$ cat src/rtl/riscv_mem_arbiter.sv
// Single-port memory arbiter between instruction fetch and data access.
// Data has priority, fetch is forced after STARVE_MAX data grants, and one read is in flight at most.
module riscv_mem_arbiter #(
    parameter int unsigned WIDTH      = 32,
    parameter int unsigned STARVE_MAX = 4,
    parameter int unsigned TIMEOUT    = 16
) (
    input  logic             clk_in,
    input  logic             rst_in,
    input  logic             if_req_in,
    input  logic [WIDTH-1:0] if_addr_in,
    output logic             if_gnt_out,
    output logic             if_rvalid_out,
    output logic [WIDTH-1:0] if_rdata_out,
    input  logic             d_req_in,
    input  logic             d_we_in,
    input  logic [WIDTH-1:0] d_addr_in,
    input  logic [WIDTH-1:0] d_wdata_in,
    output logic             d_gnt_out,
    output logic             d_rvalid_out,
    output logic [WIDTH-1:0] d_rdata_out,
    output logic             mem_req_out,
    output logic             mem_we_out,
    output logic [WIDTH-1:0] mem_addr_out,
    output logic [WIDTH-1:0] mem_wdata_out,
    input  logic             mem_rvalid_in,
    input  logic [WIDTH-1:0] mem_rdata_in,
    output logic             err_out
);

    localparam int unsigned SW = $clog2(STARVE_MAX + 1);
    localparam int unsigned WW = $clog2(TIMEOUT);

    typedef enum logic [0:0] {StIdle, StWaitResp} state_e;

    state_e          state_q, state_d;
    logic            owner_q, owner_d;  // 1 = data, 0 = fetch
    logic [SW-1:0]   starve_q, starve_d;
    logic [WW-1:0]   wd_q, wd_d;

    logic             fetch_forced;
    logic             grant_d;
    logic             grant_if;
    logic             rsp_valid;
    logic [WIDTH-1:0] rsp_data;

    always_ff @(posedge clk_in or negedge rst_in) begin
        if (!rst_in) begin
            state_q  <= StIdle;
            owner_q  <= 1'b0;
            starve_q <= '0;
            wd_q     <= '0;
        end else begin
            state_q  <= state_d;
            owner_q  <= owner_d;
            starve_q <= starve_d;
            wd_q     <= wd_d;
        end
    end

    always_comb begin
        state_d       = state_q;
        owner_d       = owner_q;
        starve_d      = starve_q;
        wd_d          = wd_q;
        if_gnt_out    = 1'b0;
        d_gnt_out     = 1'b0;
        mem_req_out   = 1'b0;
        mem_we_out    = 1'b0;
        mem_addr_out  = '0;
        mem_wdata_out = '0;
        err_out       = 1'b0;
        rsp_valid     = 1'b0;
        rsp_data      = '0;

        fetch_forced = if_req_in && (starve_q == SW'(STARVE_MAX));
        // Grants are combinational from the requests, so keep them quiet while reset is held.
        grant_d      = rst_in && d_req_in && !fetch_forced;
        grant_if     = rst_in && if_req_in && !grant_d;

        unique case (state_q)
            StIdle: begin
                if (!if_req_in) begin
                    starve_d = '0;
                end
                if (grant_d) begin
                    d_gnt_out     = 1'b1;
                    mem_req_out   = 1'b1;
                    mem_we_out    = d_we_in;
                    mem_addr_out  = d_addr_in;
                    mem_wdata_out = d_wdata_in;
                    if (if_req_in && (starve_q != SW'(STARVE_MAX))) begin
                        starve_d = starve_q + SW'(1);
                    end
                    if (!d_we_in) begin
                        owner_d = 1'b1;
                        wd_d    = '0;
                        state_d = StWaitResp;
                    end
                end else if (grant_if) begin
                    if_gnt_out   = 1'b1;
                    mem_req_out  = 1'b1;
                    mem_addr_out = if_addr_in;
                    starve_d     = '0;
                    owner_d      = 1'b0;
                    wd_d         = '0;
                    state_d      = StWaitResp;
                end
            end
            StWaitResp: begin
                wd_d = wd_q + WW'(1);
                if (mem_rvalid_in) begin
                    rsp_valid = 1'b1;
                    rsp_data  = mem_rdata_in;
                    state_d   = StIdle;
                end else if (wd_q == WW'(TIMEOUT - 1)) begin
                    rsp_valid = 1'b1;
                    err_out   = 1'b1;
                    state_d   = StIdle;
                end
            end
            default: state_d = StIdle;
        endcase
    end

    // Response is steered to the latched owner; the other side stays at zero.
    assign if_rvalid_out = rsp_valid && !owner_q;
    assign d_rvalid_out  = rsp_valid && owner_q;
    assign if_rdata_out  = owner_q ? '0 : rsp_data;
    assign d_rdata_out   = owner_q ? rsp_data : '0;

endmodule

$ cat config.mk
export PLATFORM = asap7
export DESIGN_NAME = riscv_mem_arbiter
export DESIGN_NICKNAME = d
export VERILOG_FILES = /design/src/rtl/riscv_mem_arbiter.sv
export SDC_FILE = /design/constraint.sdc
export NUM_CORES = 1
export LEC_CHECK = 0
export BUFFER_PORTS_ARGS = -buffer_cell BUFx2_ASAP7_75t_R
export CAP_MARGIN = 20
export CELL_PAD_IN_SITES_DETAIL_PLACEMENT = 1
export CELL_PAD_IN_SITES_GLOBAL_PLACEMENT = 1
export CORE_UTILIZATION = 25
export CORNER = TC
export CTS_BUF_LIST = BUFx4_ASAP7_75t_R
export DETAILED_ROUTE_END_ITERATION = 8
export GPL_ROUTABILITY_DRIVEN = 0
export GPL_TIMING_DRIVEN = 0
export PLACE_DENSITY_LB_ADDON = 0.15
export SLEW_MARGIN = 20
export SYNTH_ARGS = -nofsm -noshare
export SYNTH_HDL_FRONTEND = slang
export SYNTH_SLANG_ARGS = --single-unit
export TNS_END_PERCENT = 5
$ cat constraint.sdc
# times in ps, capacitances in fF
create_clock -name clk_in -period 460 [get_ports clk_in]
set_clock_uncertainty 20 [all_clocks]
set_input_delay 23 -clock clk_in [delete_from_list [all_inputs] [get_ports clk_in]]
set_output_delay 23 -clock clk_in [all_outputs]
set_load 2 [all_outputs]
### Word level (Yosys, flattened, before mapping)

Cells that the tools add are included.

| word-level totals | value |
|---|---|
| register bits after elaboration | 9 |
| latch bits | 0 |
| bits in writable memories | 0 |
| memory bits (read-only) | 0 |
| bits of input ports | 134 |
| output and inout port bits | 135 |
| logic and storage cells | 66 |
| memories kept | 0 |

| cells by class | value |
|---|---|
| add/sub/neg operators | 2 |
| multipliers | 0 |
| div/mod/pow operators | 0 |
| magnitude comparators | 0 |
| equal/unequal tests | 6 |
| shifts and indexed selects | 0 |
| mux-type cells | 39 |
| bitwise operators | 1 |
| reductions and logical operators | 14 |

Operators with widths:

| operator | number |
|---|---|
| $mux W32 | 9 |
| $mux W1 | 21 |
| $mux W3 | 4 |
| $mux W4 | 3 |
| $ne A3 B3 Y1 const B | 3 |
| $logic_and A1 B1 Y1 | 8 |
| $pmux W4 S2 | 1 |
| $add A4 B1 Y4 const B | 1 |
| $eq A4 B4 Y1 const B | 1 |
| $add A3 B1 Y3 const B | 1 |
| $eq A3 B3 Y1 const B | 1 |
| $logic_not A1 Y1 | 3 |
| $reduce_and A3 Y1 | 1 |
| $ne A2 B2 Y1 const B | 1 |
| $pmux W1 S2 | 1 |
| $reduce_and A2 Y1 | 1 |
| $reduce_bool A2 Y1 | 1 |
| $not A1 Y1 | 1 |

### Longest topological paths before layout

| logic depth | value |
|---|---|
| depth in word-level cells | 9 |
| mapped depth | 6 |
| depth with buffers taken out | 4 |

### Least setup slack after synthesis

OpenSTA, ideal clock, no wires.

| timing | value |
|---|---|
| kind | reg2out |
| start | reg starve_q[0] |
| end | out mem_addr_out[1] |
| data arrival time | 214.8 ps |
| data required time | 417.0 ps |
| path slack | 202.2 ps |
| cell stages (with the launch flop) | 6 |
| path buffers | 1 |
| cells stage by stage | DFFASRHQNx1 > NAND2x1 > OA31x2 > BUFx6f > AND3x1 > OR2x2 |

| between the ends | value |
|---|---|
| word-level cells in the longest chain between the ends | 9 |

Ends and longest elaborated chain:

| what | RTL line | text |
|---|---|---|
| start: declaration | 38 | `logic [SW-1:0] starve_q, starve_d;` |
| start signal: assignment | 56 | `starve_q <= starve_d;` |
| $eq A3 B3 Y1 * | 76 | `fetch_forced = if_req_in && (starve_q == SW'(STARVE_MAX));` |
| $logic_and A1 B1 Y1 * | 76 |  |
| $logic_not A1 Y1 * | 78 | `grant_d = rst_in && d_req_in && !fetch_forced;` |
| $logic_and A1 B1 Y1 * | 78 |  |
| $logic_not A1 Y1 | 79 | `grant_if = rst_in && if_req_in && !grant_d;` |
| $logic_and A1 B1 Y1 | 79 |  |
| $mux W32 | 100 | `end else if (grant_if) begin` |
| $mux W32 * | 86 | `if (grant_d) begin` |
| $mux W32 * | 81 | `unique case (state_q)` |
| end: declaration | 24 | `output logic [WIDTH-1:0] mem_addr_out,` |

Mark *: on every way between the ends. The rest lies on a longest branch, timed or not.

### Final worst setup path

| timing | value |
|---|---|
| start | reg starve_q[0] |
| end | out mem_addr_out[26] |

Same word-level chain as after synthesis.

==> qor.yml <==
detailed_routing:
  vias: 3870
  drc_errors: 0
  dr.pass1.iters: 2
  wl_per_cell_um: 1.926
  drtIter0Drc: 42
  wl_um: 1248
  ant_nets: 0
  avgViaCountPerCell: 5.972
setup_path:
  crit_arrival_ps: 301
  worst-setup-path-type: "reg -> out"
  worst_setup_path_end_kind: "output pin"
  crit_required_ps: 417
  r2r_slack_ps: 201
  reg2reg_to: "wd_q[1]"
  reg2reg_depth: 4
  crit_path_max_fanout: 10
  cp-start-kind: "flop"
  reg2reg_from: "starve_q[0]"
floorplan:
  io_pins: 269
  coreArea_sq_um: 111.5
  initial_core_util: 0.2548
  fp.dieW_um: 12.66
  dieArea_sq_um: 160.2
  fp-row-count: 39
  die_y_um: 12.66
synthesis:
  yosys_warnings: 1
  synthTopCellsByArea: "AND3x1 41%, DFFASRHQNx1 12%, AND2x2 12%, OR2x2 10%, BUFx2 4.9%"
  synth_cell_types: 31
  seq_area_frac_synth: 0.1201
  ys_ff_latch: 9
  synth_area_leader_cell: "AND3x1"
  synthCells: 286
  avgSynthCellArea_sq_um: 0.09931
  synth_top_area_share: 0.4127
  synth_area_sq_um: 28.40
clocking:
  clk_pin_slew_worst_paths_ps: 16
  cts_tree: "built"
  clock_latency_ps: 48
  cts_setup_buffers: 0
  clkSinkCount: 9
  ctsLongestPathBuffers: 2
  cts-root-buf: "BUFx4"
  numCtsBuffers: 3
  h-tree-depth: 1
timing:
  fin_ws_ps: 116.5
  setup_viol: 0
  slew_violations: 0
  slew_headroom: 0.8085
  max_freq_ghz: 2.911
  rsz0062_at_grt: "no"
  hold_viol: 0
  period_share: 0.7468
  final.setup.tns_ps: 0
  tightest_slew_ps: 61.29
  period_needed_ps: 343.5
power_and_ir_drop:
  comb_power_share: 0.705
  internal_power_mw: 0.1077
  power.switching_mw: 0.07418
  p_seq_frac: 0.178
  p_clk_frac: 0.118
  powerDensity_nw_per_um2: 3552
  p_leak_nw: 53.73
  power_switching_share: 0.4078
  peakVddDrop_uv: 1034
layout:
  nFillCells: 928
  drive_gt1_frac: 0.6860
  area_growth_syn_to_layout_pct: 80.34
  seqCellArea_sq_um: 3.412
  mostFrequentLayoutCell: "BUFx2"
  final_net_count: 705
  layout_common_cells: "291 x BUFx2, 134 x AND3x1, 38 x AND2x2, 33 x OR2x2"
  antenna-diode-count: 0
  fin_cells: 648
  final_core_util: 0.4596
  multi_input_area_sq_um: 21.72
  final_area_sq_um: 51.22
global_routing:
  track_usage: 0.08944
  grt_max_degree: 11
  grt_pass1_wl_um: 1908
  grt_pass1_vias: 3920
  grt_remaining_overflow: 0
place:
  place_area_sq_um: 50.49
  dp_cells: 639
  place_ws_ps: 168.1
  dp.final_hpwl_um: 1094
  portBuffers: 267
worst_hold_path:
  min_path_cells: 4
  min_to: "owner_q"
  min_path_type: "in -> reg"
  hold_path_startpoint: "d_we_in"
run_status:
  run_status: "complete, no violations"
job:
  drv_cap: 0
## cell type report
| type | count | share of cell area |
|---|---|---|
| tie | 9 | 0.007686 |
| clock buffer | 3 | 0.005978 |
| inverter | 8 | 0.007401 |
| clock inverter | 1 | 0.001139 |
| sequential | 9 | 0.06661 |
| multi-input combinational | 238 | 0.4241 |
| tap | 78 | 0.04441 |
| buffer | 30 | 0.05551 |
| timing repair buffer | 272 | 0.3871 |
## power groups by stage
| stage | Clock, mW | Sequential (mW) | Combinational, mW |
|---|---|---|---|
| after floorplan | 0 | 0.0317 | 0.0779 |
| after global placement | 0 | 0.0326 | 0.127 |
| after detailed placement | 0 | 0.0327 | 0.128 |
| after CTS | 0.0218 | 0.0323 | 0.129 |
| after global routing | 0.0227 | 0.0326 | 0.134 |
| final | 0.0214 | 0.0323 | 0.128 |
## registers in the layout, indices dropped and copies added (netlist names)
register  count
starve_q      3
wd_q          4
owner_q       1
state_q       1
## through the flow
stage | power, mW | hold slack, ps
global placement | 0.1597 | 10.14
detailed placement | 0.1609 | 10.19
global route | 0.1897 | 1.440
floorplan | 0.1096 | -18.16
CTS | 0.1836 | 1.078
finish | 0.1819 | 1.832
## kinds of logic after synthesis
kind of cell | count (synthesis) | synth area share
AO/OA/AOI/OAI | 13 | 0.05903
XOR/XNOR | 3 | 0.01694
buffers and inverters | 38 | 0.1134
flip-flops | 9 | 0.1201
other | 1 | 0.001540
AND/OR/NAND/NOR | 222 | 0.6889
## worst max-delay path, cell delays in order, from the launching register on
cell and delay (ps):
DFFASRHQNx1 81, NAND2x1 31, OA31x2 46, BUFx6f 27
AND3x1 25, OR2x2 19, BUFx2 20
## how the worst max path moves through the flow
stage | from | endpoint | slack (ps) | depth (start not counted)
2_1_floorplan | starve_q[0] | mem_addr_out[1] | 202 | 5
3_3_place_gp | starve_q[0] | mem_addr_out[1] | 172 | 6
3_5_place_dp | starve_q[0] | mem_addr_out[23] | 168 | 6
4_1_cts | starve_q[0] | mem_addr_out[26] | 115 | 6
5_1_grt | starve_q[0] | mem_addr_out[26] | 105 | 6
6_report | starve_q[0] | mem_addr_out[26] | 116 | 6
## repair_timing
item / in CTS / in global routing
hold endpoints to repair: 12 / 0
hold buffers: 5 / 0
resized for setup: 0 / 0
## metal layers
metal	wire (um)	global-route usage	part of all wire	vias to the layer above
M6	0	0	0	0
M3	510	0.1621	0.41	351
M5	113	0.04436	0.091	0
M1	-	-	-	1542
M7	0	0	0	-
M4	180	0.05301	0.14	145
M2	444	0.1834	0.36	1832
## Yosys cell counts
cell type / number
AND3x1: 134
AND2x2: 38
OR2x2: 33
BUFx2: 19
DFFASRHQNx1: 9
BUFx6f: 7
INVx1: 7
NAND2x1: 6
BUFx3: 3
NOR2x1: 3
XOR2x2: 3
AO21x1: 2
OA21x2: 2
OAI21x1: 2
OR3x1: 2
AND2x4: 1
AND3x2: 1
AND4x1: 1
AND4x2: 1
AO21x2: 1
AO221x1: 1
AO22x1: 1
AO31x2: 1
AO32x1: 1
BUFx8: 1
INVx3: 1
OA211x2: 1
OA31x2: 1
OR3x2: 1
OR4x1: 1
TIEHIx1: 1
(Power assumes the default switching activity.)
